===== src/rtl/sine_pkg.sv =====
// Shared definitions for the sine readers: default widths, sweep FSM states,
// quadrant codes and the largest quarter-wave ROM magnitude.
package sine_pkg;

   localparam int DEF_VOICES   = 3;
   localparam int DEF_STEP_W   = 20;
   localparam int DEF_ADDR_W   = 10;
   localparam int DEF_SAMPLE_W = 16;

   typedef enum logic [1:0] {
      IDLE = 2'd0,
      RD   = 2'd1,
      FOLD = 2'd2
   } state_e;

   localparam logic [1:0] QUAD0 = 2'd0;
   localparam logic [1:0] QUAD1 = 2'd1;
   localparam logic [1:0] QUAD2 = 2'd2;
   localparam logic [1:0] QUAD3 = 2'd3;

   localparam logic [15:0] ROM_MAX = 16'h7FFF;

endpackage


===== src/rtl/dffr.sv =====
// Enabled register with synchronous active-high clear; building block for
// the phase and step storage arrays.
module dffr #(
   parameter int W = 1
) (
   input  logic         clk,
   input  logic         reset,
   input  logic         en,
   input  logic [W-1:0] d,
   output logic [W-1:0] q
);

   always_ff @(posedge clk) begin
      if (reset)
         q <= '0;
      else if (en)
         q <= d;
   end

endmodule


===== src/rtl/sine_fold.sv =====
// Combinational quadrant folding: mirrors the ROM address in odd quadrants
// and negates the magnitude in the lower half-wave.
module sine_fold
   import sine_pkg::*;
#(
   parameter int ADDR_W   = DEF_ADDR_W,
   parameter int SAMPLE_W = DEF_SAMPLE_W
) (
   input  logic [1:0]                 quad,
   input  logic [ADDR_W-1:0]          addr_in,
   input  logic [SAMPLE_W-1:0]        rom_data,
   output logic [ADDR_W-1:0]          rom_addr,
   output logic signed [SAMPLE_W-1:0] sample
);

   // ROM magnitudes never exceed 0x7FFF, so the negation cannot overflow
   function automatic logic signed [SAMPLE_W-1:0] negate(input logic [SAMPLE_W-1:0] m);
      return -$signed(m);
   endfunction

   always_comb begin
      rom_addr = addr_in;
      sample   = $signed(rom_data);
      case (quad)
         QUAD0: ;
         QUAD1: rom_addr = ~addr_in;
         QUAD2: sample = negate(rom_data);
         QUAD3: begin
            rom_addr = ~addr_in;
            sample   = negate(rom_data);
         end
         default: ;
      endcase
   end

endmodule


===== src/rtl/sine_rom.sv =====
// Quarter-wave sine magnitude ROM, one-cycle registered read. Contents are a
// parabolic approximation a*(2*AMAX-a), scaled so the table peaks near ROM_MAX.
module sine_rom
   import sine_pkg::*;
#(
   parameter int ADDR_W = DEF_ADDR_W,
   parameter int DATA_W = DEF_SAMPLE_W
) (
   input  logic              clk,
   input  logic [ADDR_W-1:0] addr,
   output logic [DATA_W-1:0] data
);

   localparam int AMAX = (1 << ADDR_W) - 1;
   localparam int SH   = 2 * ADDR_W - 15;

   function automatic logic [DATA_W-1:0] rom_value(input logic [ADDR_W-1:0] a);
      logic [31:0] x;
      logic [31:0] p;
      x = 32'(a);
      p = (x * (32'(2 * AMAX) - x)) >> SH;
      if (p > 32'(ROM_MAX))
         p = 32'(ROM_MAX);
      return DATA_W'(p);
   endfunction

   logic [DATA_W-1:0] data_d;
   logic [DATA_W-1:0] data_q;

   always_comb data_d = rom_value(addr);

   always_ff @(posedge clk) data_q <= data_d;

   assign data = data_q;

endmodule


===== src/rtl/multi_sine_reader.sv =====
// Time-multiplexed multi-voice sine reader sharing one quarter-wave ROM.
// Optional summed mix output enabled by defining MULTI_SINE_MIX_EN.
module multi_sine_reader
   import sine_pkg::*;
#(
   parameter int VOICES   = DEF_VOICES,
   parameter int STEP_W   = DEF_STEP_W,
   parameter int PHASE_W  = STEP_W + 2,
   parameter int ADDR_W   = DEF_ADDR_W,
   parameter int SAMPLE_W = DEF_SAMPLE_W,
   localparam int VW      = (VOICES > 1) ? $clog2(VOICES) : 1,
   localparam int MIX_W   = SAMPLE_W + $clog2(VOICES)
) (
   input  logic                        clk,
   input  logic                        reset,
   input  logic [VOICES*STEP_W-1:0]    step_size,
   input  logic                        generate_next,
   output logic                        busy,
   output logic                        sample_ready,
   output logic [VW-1:0]               sample_voice,
   output logic signed [SAMPLE_W-1:0]  sample,
   output logic signed [MIX_W-1:0]     mix_sample,
   output logic                        mix_ready
);

   state_e                      state_q, state_d;
   logic [VW-1:0]               v_q, v_d;
   logic                        busy_q, busy_d;
   logic                        sample_ready_q, sample_ready_d;
   logic signed [SAMPLE_W-1:0]  sample_q, sample_d;
   logic [VW-1:0]               sample_voice_q, sample_voice_d;

   logic                             accept;
   logic                             fold_en;
   logic                             last_voice;
   logic [VOICES*STEP_W-1:0]         step_q;
   logic [VOICES-1:0][PHASE_W-1:0]   phase_q;
   logic [ADDR_W-1:0]                rom_addr;
   logic [SAMPLE_W-1:0]              rom_data;
   logic signed [SAMPLE_W-1:0]       fold_sample;

   assign accept     = (state_q == IDLE) && generate_next;
   assign fold_en    = (state_q == FOLD);
   assign last_voice = (v_q == VW'(VOICES - 1));

   dffr #(.W(VOICES*STEP_W)) u_step (
      .clk   (clk),
      .reset (reset),
      .en    (accept),
      .d     (step_size),
      .q     (step_q)
   );

   // Each voice's phase advances only in its own FOLD slot
   for (genvar g = 0; g < VOICES; g++) begin : g_voice
      logic [PHASE_W-1:0] phase_d;
      assign phase_d = phase_q[g] + PHASE_W'(step_q[g*STEP_W +: STEP_W]);
      dffr #(.W(PHASE_W)) u_phase (
         .clk   (clk),
         .reset (reset),
         .en    (fold_en && (v_q == VW'(g))),
         .d     (phase_d),
         .q     (phase_q[g])
      );
   end

   // The phase of voice v is stable across RD and FOLD, so one fold instance
   // both generates the address and folds the returned data
   sine_fold #(.ADDR_W(ADDR_W), .SAMPLE_W(SAMPLE_W)) u_fold (
      .quad     (phase_q[v_q][PHASE_W-1 -: 2]),
      .addr_in  (phase_q[v_q][STEP_W-1 -: ADDR_W]),
      .rom_data (rom_data),
      .rom_addr (rom_addr),
      .sample   (fold_sample)
   );

   sine_rom #(.ADDR_W(ADDR_W), .DATA_W(SAMPLE_W)) u_rom (
      .clk  (clk),
      .addr (rom_addr),
      .data (rom_data)
   );

   always_comb begin
      state_d        = state_q;
      v_d            = v_q;
      busy_d         = busy_q;
      sample_ready_d = 1'b0;
      sample_d       = sample_q;
      sample_voice_d = sample_voice_q;
      case (state_q)
         IDLE: begin
            if (generate_next) begin
               state_d = RD;
               v_d     = '0;
               busy_d  = 1'b1;
            end
         end
         RD: state_d = FOLD;
         FOLD: begin
            sample_d       = fold_sample;
            sample_voice_d = v_q;
            sample_ready_d = 1'b1;
            if (last_voice) begin
               state_d = IDLE;
               busy_d  = 1'b0;
            end else begin
               state_d = RD;
               v_d     = v_q + VW'(1);
            end
         end
         default: begin
            state_d = IDLE;
            busy_d  = 1'b0;
         end
      endcase
   end

   always_ff @(posedge clk) begin
      if (reset) begin
         state_q        <= IDLE;
         v_q            <= '0;
         busy_q         <= 1'b0;
         sample_ready_q <= 1'b0;
         sample_q       <= '0;
         sample_voice_q <= '0;
      end else begin
         state_q        <= state_d;
         v_q            <= v_d;
         busy_q         <= busy_d;
         sample_ready_q <= sample_ready_d;
         sample_q       <= sample_d;
         sample_voice_q <= sample_voice_d;
      end
   end

   assign busy         = busy_q;
   assign sample_ready = sample_ready_q;
   assign sample       = sample_q;
   assign sample_voice = sample_voice_q;

`ifdef MULTI_SINE_MIX_EN
   logic signed [MIX_W-1:0] acc_q, acc_d;
   logic signed [MIX_W-1:0] mix_q, mix_d;
   logic                    mix_ready_q, mix_ready_d;
   logic signed [MIX_W-1:0] acc_sum;

   assign acc_sum = acc_q + MIX_W'(fold_sample);

   always_comb begin
      acc_d       = acc_q;
      mix_d       = mix_q;
      mix_ready_d = 1'b0;
      if (accept) begin
         acc_d = '0;
      end else if (fold_en) begin
         acc_d = acc_sum;
         if (last_voice) begin
            mix_d       = acc_sum;
            mix_ready_d = 1'b1;
         end
      end
   end

   always_ff @(posedge clk) begin
      if (reset) begin
         acc_q       <= '0;
         mix_q       <= '0;
         mix_ready_q <= 1'b0;
      end else begin
         acc_q       <= acc_d;
         mix_q       <= mix_d;
         mix_ready_q <= mix_ready_d;
      end
   end

   assign mix_sample = mix_q;
   assign mix_ready  = mix_ready_q;
`else
   assign mix_sample = '0;
   assign mix_ready  = 1'b0;
`endif

endmodule


===== config.mk =====
export PLATFORM = asap7
export DESIGN_NAME = multi_sine_reader
export DESIGN_NICKNAME = d
export VERILOG_FILES = /design/src/rtl/sine_pkg.sv /design/src/rtl/dffr.sv /design/src/rtl/sine_fold.sv /design/src/rtl/sine_rom.sv /design/src/rtl/multi_sine_reader.sv
export SDC_FILE = /design/constraint.sdc
export NUM_CORES = 1
export LEC_CHECK = 0
export BUFFER_PORTS_ARGS = -buffer_cell BUFx4_ASAP7_75t_R
export CORE_MARGIN = 1.2
export CORE_UTILIZATION = 55
export CORNER = TC
export CTS_CLUSTER_SIZE = 30
export DETAILED_ROUTE_END_ITERATION = 8
export GPL_ROUTABILITY_DRIVEN = 1
export GPL_TIMING_DRIVEN = 1
export PLACE_DENSITY_LB_ADDON = 0.2
export SLEW_MARGIN = 20
export SYNTH_ARGS = -nofsm -noshare
export SYNTH_HDL_FRONTEND = slang
export SYNTH_SLANG_ARGS = --single-unit

===== constraint.sdc =====
# times in ps, capacitances in fF
create_clock -name clk -period 1430 [get_ports clk]
set_clock_uncertainty 5 [all_clocks]
set_input_delay 214.5 -clock clk [delete_from_list [all_inputs] [get_ports clk]]
set_output_delay 214.5 -clock clk [all_outputs]
set_load 0.5 [all_outputs]

=== Yosys cells after proc, flatten, opt, wreduce, memory -nomap -nowiden ===
Cells that the tools add are included.

* Register bits: 166
* Bits of input ports: 63
* Output and inout bits: 39
* Logic and storage cells: 57

* $add $sub $neg: 6
* $mul: 1
* $lt $le $gt $ge: 2
* Eq/ne operators: 10
* Mux-type cells: 14
* Bitwise logic cells: 2
* Reduce and logical (&&, ||, !) cells: 11

{| class="wikitable"
|+ Operators with widths
! kind !! count
|-
| adder 22 x 20 -> 22 bit || 3
|-
| binary-select mux 22 bit (select 2 bit) || 1
|-
| multiplier 10 x 32 -> 32 bit || 1
|-
| > comparator 27 x 15 -> 1 bit, second input constant || 1
|-
| two-way mux 22 bit || 1
|-
| two-way mux 16 bit || 1
|-
| negation 16 bit || 1
|-
| subtractor 11 x 10 -> 12 bit, first input constant || 1
|-
| two-way mux 10 bit || 1
|-
| NOT 10 bit || 1
|-
| == test 2 bit, second input constant || 4
|-
| == test 2 x 1 -> 1 bit, second input constant || 3
|-
| two-way mux 2 bit || 3
|-
| case mux 2 bit (3 select lines) || 1
|-
| AND reduction 3 bit || 2
|-
| logical AND 1 bit || 4
|-
| zero test 2 bit || 2
|-
| two-way mux 1 bit || 4
|-
| != test 2 bit, second input constant || 2
|-
| case mux 2 bit (2 select lines) || 1
|-
| OR reduction 2 bit || 2
|-
| less-than comparator 2 x 3 -> 1 bit, second input constant || 1
|-
| case mux 1 bit (3 select lines) || 1
|-
| adder 2 x 1 -> 2 bit, second input constant || 1
|-
| other kinds (3) || 3
|}

=== Depth between registers and ports, before layout ===
Gate-level depths: netlist (run 1).

* Depth in word-level cells: 8
* Mapped depth: 31
* Gate-level depth less buffers: 29

=== By module ===
A second synthesis (run 1) with hierarchy kept.

* Cells, all modules: 1,873
* Area total of the unflattened synthesis: 225.859 um^2

{| class="wikitable"
|+ By module, submodules not included
! module !! instances !! cells an instance !! area an instance (um^2) !! sequential area each (um^2)
|-
| multi_sine_reader || 1 || 630 || 74.795 || 6.998
|-
| sine_rom || 1 || 512 || 58.130 || 4.374
|-
| dffr at g_voice[0].u_phase ... || 3 || 118 || 15.251 || 6.415
|-
| dffr at u_step || 1 || 320 || 40.022 || 17.496
|-
| sine_fold || 1 || 57 || 7.159 || 0.000
|}

=== Worst setup path after synthesis (run 1) ===
No wires, ideal clock.

* Path type: reg-to-reg
* Start point: reg v_q[1]
* End point: reg u_rom.data_q[13], in the netlist u_rom.data[13]
* Library setup time: 18.0 ps
* Arrival: 995.5 ps
* Data required time: 1,407.0 ps
* Path slack: 411.5 ps
* Cell stages (with the launch flop): 31
* Path buffers: 3
* Clock period less this slack: 1,018.5 ps
* Cells stage by stage: DFFHQNx1 INVx3 OR3x1 BUFx6f NAND2x1 XNOR2x2 OA211x2 BUFx3 AND2x4 AOI21x1 OR2x2 BUFx3 NAND2x1 FAx1 FAx1 INVx1 FAx1 INVx1 FAx1 INVx1 FAx1 NOR2x1 INVx1 MAJx2 OAI21x1 AO32x1 AOI21x1 AOI211x1 AOI21x1 AO221x1 XNOR2x2

* Cells in the longest elaborated chain, start to end: 8
* Elaborated cells between the ends (all ways): 10
* Classes of those cells: add/sub (1); mul (1); order compare (1); eq/ne (2); mux (3); bitwise (1); reduce/logical (1)

{| class="wikitable"
|+ Ends and longest elaborated chain
! item !! RTL line !! source
|-
| from (decl) || multi_sine_reader.sv:27 || <nowiki>logic [VW-1:0] v_q, v_d;</nowiki>
|-
| from (signal assigned) || multi_sine_reader.sv:128 || <nowiki>v_q <= v_d;</nowiki>
|-
| binary-select mux 22 bit (select 2 bit) (*) || multi_sine_reader.sv:70, multi_sine_reader.sv:71 ||
|-
| two-way mux 22 bit (not written as such) (*) || multi_sine_reader.sv:71 || <nowiki>.addr_in (phase_q[v_q][STEP_W-1 -: ADDR_W]),</nowiki>
|-
| == test 2 x 1 -> 1 bit / == test 2 bit (equally long branches) || sine_fold.sv:24 || <nowiki>case (quad)</nowiki>
|-
| OR reduction 2 bit (no source line) || - ||
|-
| two-way mux 10 bit (*) || - ||
|-
| subtractor 11 x 10 -> 12 bit || sine_rom.sv:21 || <nowiki>p = (x * (32'(2 * AMAX) - x)) >> SH;</nowiki>
|-
| multiplier 10 x 32 -> 32 bit (*) || sine_rom.sv:21 ||
|-
| > comparator 27 x 15 -> 1 bit || sine_rom.sv:22 || <nowiki>if (p > 32'(ROM_MAX))</nowiki>
|-
| to (signal assigned) || sine_rom.sv:32 || <nowiki>always_ff @(posedge clk) data_q <= data_d;</nowiki>
|-
| to (decl) || sine_rom.sv:28 || <nowiki>logic [DATA_W-1:0] data_q;</nowiki>
|}

Mark *: on every way between the ends. The rest lies on a longest branch, timed or not. The select of a mux whose other input is x is not followed.
A chain may end at the register's enable or synchronous reset.

=== Final worst setup path (run 1) ===
Ends and elaborated chain as after synthesis.

==> flow_metrics.env, run 1 <==
export IMPL_slew_violations=0
export IMPL_syn_to_final_growth_pct=6.033
export IMPL_critPathKind="flop to flop"
export IMPL_final_cell_area_sq_um=197.8
export IMPL_ys_ff_latch=165
export IMPL_cts_tree="built"
export IMPL_fmax_mhz=792.2
export IMPL_holdWs_ps=62.96
export IMPL_synth_cell_types=51
export IMPL_rows=67
export IMPL_wl_per_cell_microns=2.029
export IMPL_via_count=12420
export IMPL_cts_buffers=17
export IMPL_fillers=1768
export IMPL_io_buffer_count=82
export IMPL_cp_top_family="adder cells"
export IMPL_yosys_area_top_type="DFFHQNx1"
export IMPL_reg2reg_depth=28
export IMPL_clkSlewWorstSetupHoldPaths_ps=17
export IMPL_coreArea_sq_um=332.1
export IMPL_drive_above_1_share_pct=38.46
export IMPL_place_ws_ps=181.1
export IMPL_wl_m4_microns=255
export IMPL_yosys_warnings=1
export IMPL_grt_max_degree=80
export IMPL_gr_total_overflow=0
export IMPL_dr_wl_m3_mm=1.616
export IMPL_wl_m2_mm=1.388
export IMPL_arrival_ps=1329
export IMPL_grt_total_usage_pct=9.345
export IMPL_tightest_slew_ps=201.8
export IMPL_setup_worst_path_end="u_rom.data[13]"
export IMPL_die_y_microns=20.82
export IMPL_clk_latency_ps=88
export IMPL_post_dp_hpwl_mm=2.535
export IMPL_diodes=0
export IMPL_hold_viol=0
export IMPL_synth_async_reset_ratio_pct=0
export IMPL_cpPeakStageDelay_ps=113
export IMPL_worstPathMaxFanout=28
export IMPL_placed_cell_area_sq_um=190.7
export IMPL_first_global_vias=11320
export IMPL_irDropWorstVdd_uv=808.1
export IMPL_max_slew_margin_rel_pct=36.92
export IMPL_vias_per_cell=7.585
export IMPL_synth_main_ff_cell="DFFHQNx1"
export IMPL_cts_max_path_buffers=2
export IMPL_setup_viol_count_final=0
export IMPL_rsz0062_at_grt="no"
export IMPL_synth_most_common_cell="INVx1"
export IMPL_cellPowerDensity_nw_per_um2=1892
export IMPL_cap_viol_max_count=0
export IMPL_hold_class="flop to flop"
export IMPL_period_share_pct=88.28
export IMPL_leakagePower_nw=195.8
export IMPL_slowest_stage="DFFHQNx1"
export IMPL_path_depth=28
export IMPL_synth_area_per_cell_sq_um=0.1262
export IMPL_synthTopCellsByArea="DFFHQNx1 26%, OA211x2 7.7%, FAx1 7.7%"
export IMPL_dp_cells=1601
export IMPL_cp_required_ps=1497
export IMPL_die_x_microns=20.82
export IMPL_htreeDepth=4
export IMPL_grt_pass1_wl_mm=5.430
export IMPL_die_area_sq_um=433.3
export IMPL_start_kind="flop"
export IMPL_syn_inst=1478
export IMPL_drt_total_wl_mm=3.321
export IMPL_drcViolationCount=0
export IMPL_syn_cell_area_sq_um=186.6
export IMPL_setup_ws_ps=167.6
export IMPL_initial_core_util_pct=56.17
export IMPL_clock_sinks=165
export IMPL_cts_hold_buffers=0
export IMPL_dr_pass1_iters=4
export IMPL_startpoint="v_q[1]"
export IMPL_period_minus_slack_ps=1262
export IMPL_synth_top_area_share_pct=25.79
export IMPL_final_antenna_net_count=0
export IMPL_cts_setup_buffers=0
export IMPL_ios=102
export IMPL_cts_resized=0
export IMPL_crit_buf_inv=8
export IMPL_r2r_slack_ps=168
export IMPL_synthTopCellsByCount="175 x INVx1, 165 x DFFHQNx1, 134 x NAND2x1, 123 x OA211x2, 98 x BUFx2"
export IMPL_status="complete, no violations"
export IMPL_path_common_cell="INVx1"
export IMPL_r2r_start="v_q[1]"
export IMPL_drt_iter0_drc=352
export IMPL_endpoint_kind="flop"
export IMPL_finalNetCount=1623
export IMPL_r2r_end="u_rom.data[13]"
export IMPL_layoutNonFillerInstCount=1637
export IMPL_gp_congestion=0.5975
export IMPL_root_buffer="BUFx4"
export IMPL_finalSetupTns_ps=0
export IMPL_yosysSeqAreaShare_pct=25.79
## worst reg2reg max path, delay by kind of cell (launching register included)
family                     cells  stage delay (ps)
DFF                            1              113
xor gates and xnor gates       2              103
adders and majority gates      6              363
and+or+nand+nor                6              271
buffers and inverters          8              205
AOI/OAI and AO/OA              6              188
## stage by stage
step | utilization [%] | power (mW)
floorplan | - | 0.2443
finish | 59.56 | 0.3743
detailed placement | 57.43 | 0.2551
CTS | 59.28 | 0.3750
global placement | 57.43 | 0.2543
global route | 59.56 | 0.3850
## power by group
group	internal (mW)	total, mW	switching, mW
registers	0.150	0.162	0.0111
clock network	0.0638	0.123	0.0593
logic	0.0455	0.0896	0.0440
## registers in the layout, indices dropped and copies added, names as in the netlist
name	cells
u_step.q	60
state_q	2
u_rom.data	15
sample_ready	1
sample	16
g_voice.u_phase.q	66
busy	1
sample_voice	2
v_q	2
## cells in the final DEF, fill, tap and decap left out, types with 20 or more instances in the layout
master / n
DFFHQNx1: 165
OAI21x1: 57
XNOR2x2: 88
OR2x2: 26
FAx1: 70
XOR2x2: 28
NOR2x1: 20
MAJx2: 66
AND2x2: 81
NAND2x1: 134
OR3x1: 69
OA211x2: 123
AO21x1: 60
BUFx4: 83
INVx1: 174
AND3x1: 63
## metal layers
layer	GRT usage, %	share of wire, %	up-vias
M1	-	-	4826
M2	23.23	42	6951
M5	1.628	1.8	0
M3	18.35	49	583
M7	0	0	-
M6	0	0	0
M4	2.200	7.7	56
## cell families after synthesis
kind of cell / count (synthesis) / share of synthesized area [%]
and+or+nand+nor: 421 / 20.26
AOI/OAI and AO/OA: 342 / 22.04
buffers and inverters: 292 / 9.151
DFF: 165 / 25.79
adders and majority gates: 136 / 12.30
xor gates and xnor gates: 121 / 10.44
other: 1 / 0.02344
## how the worst min path moves through the flow
stage | endpoint | slack, ps | depth (start not counted) | from
finish | busy | 63 | 2 | busy
global route | state_q[1] | 65 | 1 | state_q[1]
CTS | state_q[1] | 62 | 1 | state_q[1]
detailed placement | state_q[1] | 62 | 1 | state_q[1]
global placement | busy | 61 | 2 | busy
floorplan | state_q[1] | 57 | 1 | state_q[1]
## layout make-up
| cell class | count | area (sq um) | share of cell area (%) |
|---|---|---|---|
| multi-input cells | 1020 | 121.3 | 61.34 |
| clock inverters | 12 | 2.114 | 1.069 |
| clock buffers | 20 | 4.039 | 2.042 |
| tie cells | 19 | 0.8311 | 0.4201 |
| flip-flops and latches | 165 | 48.11 | 24.32 |
| inverters | 178 | 7.917 | 4.002 |
| well taps | 134 | 3.907 | 1.975 |
| repair buffers | 89 | 9.564 | 4.835 |
(Power assumes the default switching activity.)
==> run 2, diff against run 1 <==
--- a/config.mk
+++ b/config.mk
@@ -6,6 +6,7 @@
 export NUM_CORES = 1
 export LEC_CHECK = 0
 export BUFFER_PORTS_ARGS = -buffer_cell BUFx4_ASAP7_75t_R
+export CORE_ASPECT_RATIO = 0.8
 export CORE_MARGIN = 1.2
 export CORE_UTILIZATION = 55
 export CORNER = TC
@@ -13,7 +14,7 @@
 export DETAILED_ROUTE_END_ITERATION = 8
 export GPL_ROUTABILITY_DRIVEN = 1
 export GPL_TIMING_DRIVEN = 1
-export PLACE_DENSITY_LB_ADDON = 0.2
+export PLACE_DENSITY = 0.76
 export SLEW_MARGIN = 20
 export SYNTH_ARGS = -nofsm -noshare
 export SYNTH_HDL_FRONTEND = slang
==> flow_metrics.env, run 2 (synthesized netlist as in run 1, its figures left out) <==
export IMPL_final_common_cell="INVx1"
export IMPL_finalNetCount=1619
export IMPL_gr_total_overflow=0
export IMPL_largest_reg_flops=66
export IMPL_die_y_microns=18.87
export IMPL_irDropWorstVdd_uv=1135
export IMPL_post_dp_hpwl_mm=2.603
export IMPL_holdWs_ps=63.68
export IMPL_period_minus_slack_ps=1263
export IMPL_clkSlewWorstSetupHoldPaths_ps=18
export IMPL_cts_buffers=17
export IMPL_dr_wl_m3_mm=1.500
export IMPL_syn_to_final_growth_pct=5.611
export IMPL_vias_per_cell=7.752
export IMPL_leakagePower_nw=196.0
export IMPL_dr_max_layer_used="M5"
export IMPL_slowest_stage="DFFHQNx1"
export IMPL_fin_util_pct=59.27
export IMPL_grt_max_degree=92
export IMPL_wl_per_cell_microns=2.079
export IMPL_diodes=0
export IMPL_path_common_cell="INVx1"
export IMPL_io_buffer_count=82
export IMPL_setup_viol_count_final=0
export IMPL_critPathKind="flop to flop"
export IMPL_clk_latency_ps=88
export IMPL_start_kind="flop"
export IMPL_wl_m2_mm=1.397
export IMPL_rsz0062_at_grt="no"
export IMPL_grt_total_usage_pct=9.401
export IMPL_first_global_vias=11410
export IMPL_root_buffer="BUFx4"
export IMPL_drcViolationCount=0
export IMPL_via_count=12540
export IMPL_worstPathMaxFanout=28
export IMPL_cts_resized=0
export IMPL_initial_core_util_pct=56.12
export IMPL_slew_violations=0
export IMPL_fillers=1641
export IMPL_setup_ws_ps=167.1
export IMPL_rows=60
export IMPL_dp_cells=1587
export IMPL_die_x_microns=22.99
export IMPL_drt_iter0_drc=377
export IMPL_placed_cell_area_sq_um=190.3
export IMPL_finalSetupTns_ps=0
export IMPL_cellPowerDensity_nw_per_um2=2010
export IMPL_cpPeakStageDelay_ps=114
export IMPL_cts_tree="built"
export IMPL_arrival_ps=1332
export IMPL_final_cell_mix="174 x INVx1, 165 x DFFHQNx1, 134 x NAND2x1"
export IMPL_cts_setup_buffers=0
export IMPL_drt_total_wl_mm=3.364
export IMPL_status="complete, no violations"
export IMPL_final_antenna_net_count=0
export IMPL_dr_pass1_iters=4
export IMPL_tightest_slew_ps=245.8
export IMPL_cts_max_path_buffers=2
export IMPL_ios=102
export IMPL_hold_viol=0
export IMPL_endpoint_kind="flop"
export IMPL_gp_congestion=0.6171
export IMPL_cp_required_ps=1499
export IMPL_wl_m4_microns=405
export IMPL_fmax_mhz=791.8
export IMPL_cap_viol_max_count=0
export IMPL_cts_hold_buffers=0
export IMPL_place_ws_ps=172.4
export IMPL_clock_sinks=165
export IMPL_max_slew_margin_rel_pct=23.19
export IMPL_drive_above_1_share_pct=38.25
export IMPL_layoutNonFillerInstCount=1618
export IMPL_max_flop_register="g_voice.u_phase.q"
export IMPL_period_share_pct=88.31
export IMPL_htreeDepth=4
export IMPL_die_area_sq_um=433.9
export IMPL_grt_pass1_wl_mm=5.522
export IMPL_p_total_uw=395.9
export IMPL_hold_class="flop to flop"
export IMPL_final_cell_area_sq_um=197.0
export IMPL_coreArea_sq_um=332.4
## run 2: changes by cell type in the layout (fill, tap and decap cells not counted)
cell,previous run,this run
CKINVDCx6p67,0,1
BUFx10,16,19
INVx5,4,3
INVx6,2,3
INVx3,4,3
BUFx16f,2,0
INVx8,1,0
BUFx24,1,4
BUFx4f,2,0
CKINVDCx5p33,4,0
BUFx6f,2,0
## run 2: power by group
group | internal [mW] | switching (mW) | total (mW)
registers | 0.151 | 0.0110 | 0.162
logic | 0.0450 | 0.0441 | 0.0893
clock network | 0.0887 | 0.0564 | 0.145
total | 0.284 | 0.111 | 0.396
## run 2: cell type report
type / instances / area, sq um / share of cell area, %
well taps: 120 / 3.499 / 1.776
clock buffers: 24 / 5.730 / 2.908
clock inverters: 7 / 0.9769 / 0.4958
inverters: 178 / 7.917 / 4.018
flip-flops and latches: 165 / 48.11 / 24.42
multi-input cells: 1020 / 121.3 / 61.58
tie cells: 19 / 0.8311 / 0.4218
repair buffers: 85 / 8.631 / 4.381
## run 2: path summary, 6_finish.rpt
check             start              to  slack [ps]  cells after the start
max              v_q[1]  u_rom.data[13]         167                     28
min          state_q[1]      state_q[1]          64                      1
max reg2reg      v_q[1]  u_rom.data[13]         167                     28
min reg2reg  state_q[1]      state_q[1]          64                      1
## run 2: worst max-delay path, delay by kind of cell (launching register included)
| kind | cells | cell delay [ps] |
|---|---|---|
| XOR/XNOR | 2 | 101 |
| adder cells (fa/ha/maj) | 6 | 365 |
| buffers and inverters | 8 | 201 |
| flip-flops | 1 | 114 |
| AND/OR/NAND/NOR | 6 | 263 |
| AO/OA/AOI/OAI | 6 | 186 |
## run 2: layer usage
layer	GRT usage (%)	vias to the layer above
M4	3.252	72
M6	0	0
M7	0	-
M3	16.66	724
M2	24.36	6930
M1	-	4816
M5	1.985	0
==> run 3, diff against run 2 <==
--- a/config.mk
+++ b/config.mk
@@ -15,6 +15,7 @@
 export GPL_ROUTABILITY_DRIVEN = 1
 export GPL_TIMING_DRIVEN = 1
 export PLACE_DENSITY = 0.76
+export REMOVE_ABC_BUFFERS = 1
 export SLEW_MARGIN = 20
 export SYNTH_ARGS = -nofsm -noshare
 export SYNTH_HDL_FRONTEND = slang
==> flow_metrics.env, run 3 (synthesized netlist as in run 1, its figures left out) <==
export IMPL_status="complete, no violations"
export IMPL_clk_latency_ps=90
export IMPL_period_minus_slack_ps=1267
export IMPL_drt_iter0_drc=337
export IMPL_period_share_pct=88.61
export IMPL_fmax_mhz=789.2
export IMPL_max_flop_register="g_voice.u_phase.q"
export IMPL_r2r_slack_ps=163
export IMPL_drcViolationCount=0
export IMPL_path_common_cell="INVx1"
export IMPL_slew_violations=0
export IMPL_cp_top_family="adder cells"
export IMPL_cellPowerDensity_nw_per_um2=1989
export IMPL_dr_wl_m3_mm=1.544
export IMPL_cts_hold_buffers=0
export IMPL_via_count=12640
export IMPL_slowest_stage="DFFHQNx1"
export IMPL_ios=102
export IMPL_grt_max_degree=125
export IMPL_drive_above_1_share_pct=38.25
export IMPL_power_frac_clock_pct=36.3
export IMPL_final_antenna_net_count=0
export IMPL_seq_area_sq_um=48.11
export IMPL_dr_pass1_iters=4
export IMPL_cap_viol_max_count=0
export IMPL_root_buffer="BUFx4"
export IMPL_die_y_microns=18.87
export IMPL_grt_pass1_wl_mm=5.434
export IMPL_final_common_cell="INVx1"
export IMPL_fillers=1665
export IMPL_leakagePower_nw=196.6
export IMPL_tightest_slew_ps=252.9
export IMPL_hold_viol=0
export IMPL_first_global_vias=11400
export IMPL_grt_total_usage_pct=9.211
export IMPL_wl_per_cell_microns=2.061
export IMPL_r2r_start="v_q[1]"
export IMPL_die_x_microns=22.99
export IMPL_setup_worst_path_end="u_rom.data[13]"
export IMPL_coreArea_sq_um=332.4
export IMPL_critPathKind="flop to flop"
export IMPL_final_cell_mix="174 x INVx1, 165 x DFFHQNx1, 134 x NAND2x1"
export IMPL_die_area_sq_um=433.9
export IMPL_path_depth=28
export IMPL_seqPwrFrac_pct=41.0
export IMPL_cp_required_ps=1500
export IMPL_cts_resized=0
export IMPL_layoutNonFillerInstCount=1618
export IMPL_p_int_uw=282.1
export IMPL_io_buffer_count=82
export IMPL_rsz0062_at_grt="no"
export IMPL_setup_ws_ps=162.9
export IMPL_placed_cell_area_sq_um=190.4
export IMPL_initial_core_util_pct=56.12
export IMPL_vias_per_cell=7.811
export IMPL_switchingPower_uw=111.5
export IMPL_worstPathMaxFanout=28
export IMPL_swShare_pct=28.32
export IMPL_gr_total_overflow=0
export IMPL_wl_m4_microns=324
export IMPL_diodes=0
export IMPL_post_dp_hpwl_mm=2.522
export IMPL_final_cell_area_sq_um=198.0
export IMPL_cts_max_path_buffers=2
export IMPL_place_ws_ps=172.2
export IMPL_max_slew_margin_rel_pct=20.97
export IMPL_gp_congestion=0.5968
export IMPL_cts_buffers=17
export IMPL_drt_total_wl_mm=3.335
export IMPL_cts_tree="built"
export IMPL_cpPeakStageDelay_ps=114
export IMPL_dp_cells=1586
export IMPL_endpoint_kind="flop"
export IMPL_hold_class="flop to flop"
export IMPL_finalNetCount=1619
export IMPL_clkSlewWorstSetupHoldPaths_ps=18
export IMPL_reg2reg_depth=28
export IMPL_startpoint="v_q[1]"
export IMPL_pwr_share_comb_pct=22.7
export IMPL_start_kind="flop"
export IMPL_dr_max_layer_used="M5"
export IMPL_irDropWorstVdd_uv=1294
export IMPL_rows=60
export IMPL_syn_to_final_growth_pct=6.103
export IMPL_htreeDepth=4
export IMPL_crit_buf_inv=8
export IMPL_r2r_end="u_rom.data[13]"
export IMPL_multi_input_area_sq_um=121.3
export IMPL_largest_reg_flops=66
export IMPL_wl_m2_mm=1.384
export IMPL_cts_setup_buffers=0
export IMPL_clock_sinks=165
export IMPL_setup_viol_count_final=0
export IMPL_arrival_ps=1337
export IMPL_finalSetupTns_ps=0
run 3: cell count changes in the layout (fill, tap and decap cells not counted):
| cell | change |
|---|---|
| BUFx24 | +1 |
| INVx6 | -3 |
| BUFx3 | -2 |
| CKINVDCx6p67 | -1 |
| CKINVDCx5p33 | +4 |
| BUFx2 | +1 |
run 3: metrics by stage:
step	hold slack, ps	utilization (%)	total power, mW
global route	63.80	59.55	0.4042
finish	60.44	59.55	0.3938
floorplan	56.91	-	0.2437
CTS	60.67	59.42	0.3949
global placement	61.25	57.26	0.2538
detailed placement	60.68	57.26	0.2550
run 3: area by class of cell:
class / instances / area share, %
clock buffer: 24 / 2.828
multi-input combinational: 1020 / 61.29
inverter: 178 / 3.999
sequential: 165 / 24.31
tap: 120 / 1.768
tie: 19 / 0.4198
timing repair buffer: 85 / 4.596
clock inverter: 7 / 0.7881
run 3: how the worst min path moves through the flow:
stage | start | to | slack (ps) | cells after the start
global placement | busy | busy | 61 | 2
CTS | state_q[1] | state_q[1] | 61 | 1
floorplan | state_q[1] | state_q[1] | 57 | 1
detailed placement | state_q[1] | state_q[1] | 61 | 1
finish | state_q[1] | state_q[1] | 60 | 1
global route | state_q[1] | state_q[1] | 64 | 1
run 3: per-layer routing:
| layer | track usage [%] | up-vias |
|---|---|---|
| M2 | 23.55 | 7013 |
| M7 | 0 | - |
| M5 | 2.040 | 0 |
| M1 | - | 4818 |
| M4 | 2.436 | 92 |
| M6 | 0 | 0 |
| M3 | 17.09 | 715 |
run 3: power groups by stage:
stage                     Clock, mW  Combinational [mW]  Sequential (mW)
after CTS                     0.144              0.0892            0.161
after global placement            0              0.0878            0.166
after detailed placement          0              0.0889            0.166
after global routing          0.148              0.0940            0.162
after floorplan                   0              0.0789            0.165
final                         0.143              0.0895            0.161
run 3: worst reg2reg max path, delay by kind of cell, from the launching register on:
kind,cells,stage delay [ps]
AO/OA/AOI/OAI,6,189
buffers and inverters,8,212
AND/OR/NAND/NOR,6,268
adder cells (fa/ha/maj),6,363
XOR/XNOR,2,104
flip-flops,1,114
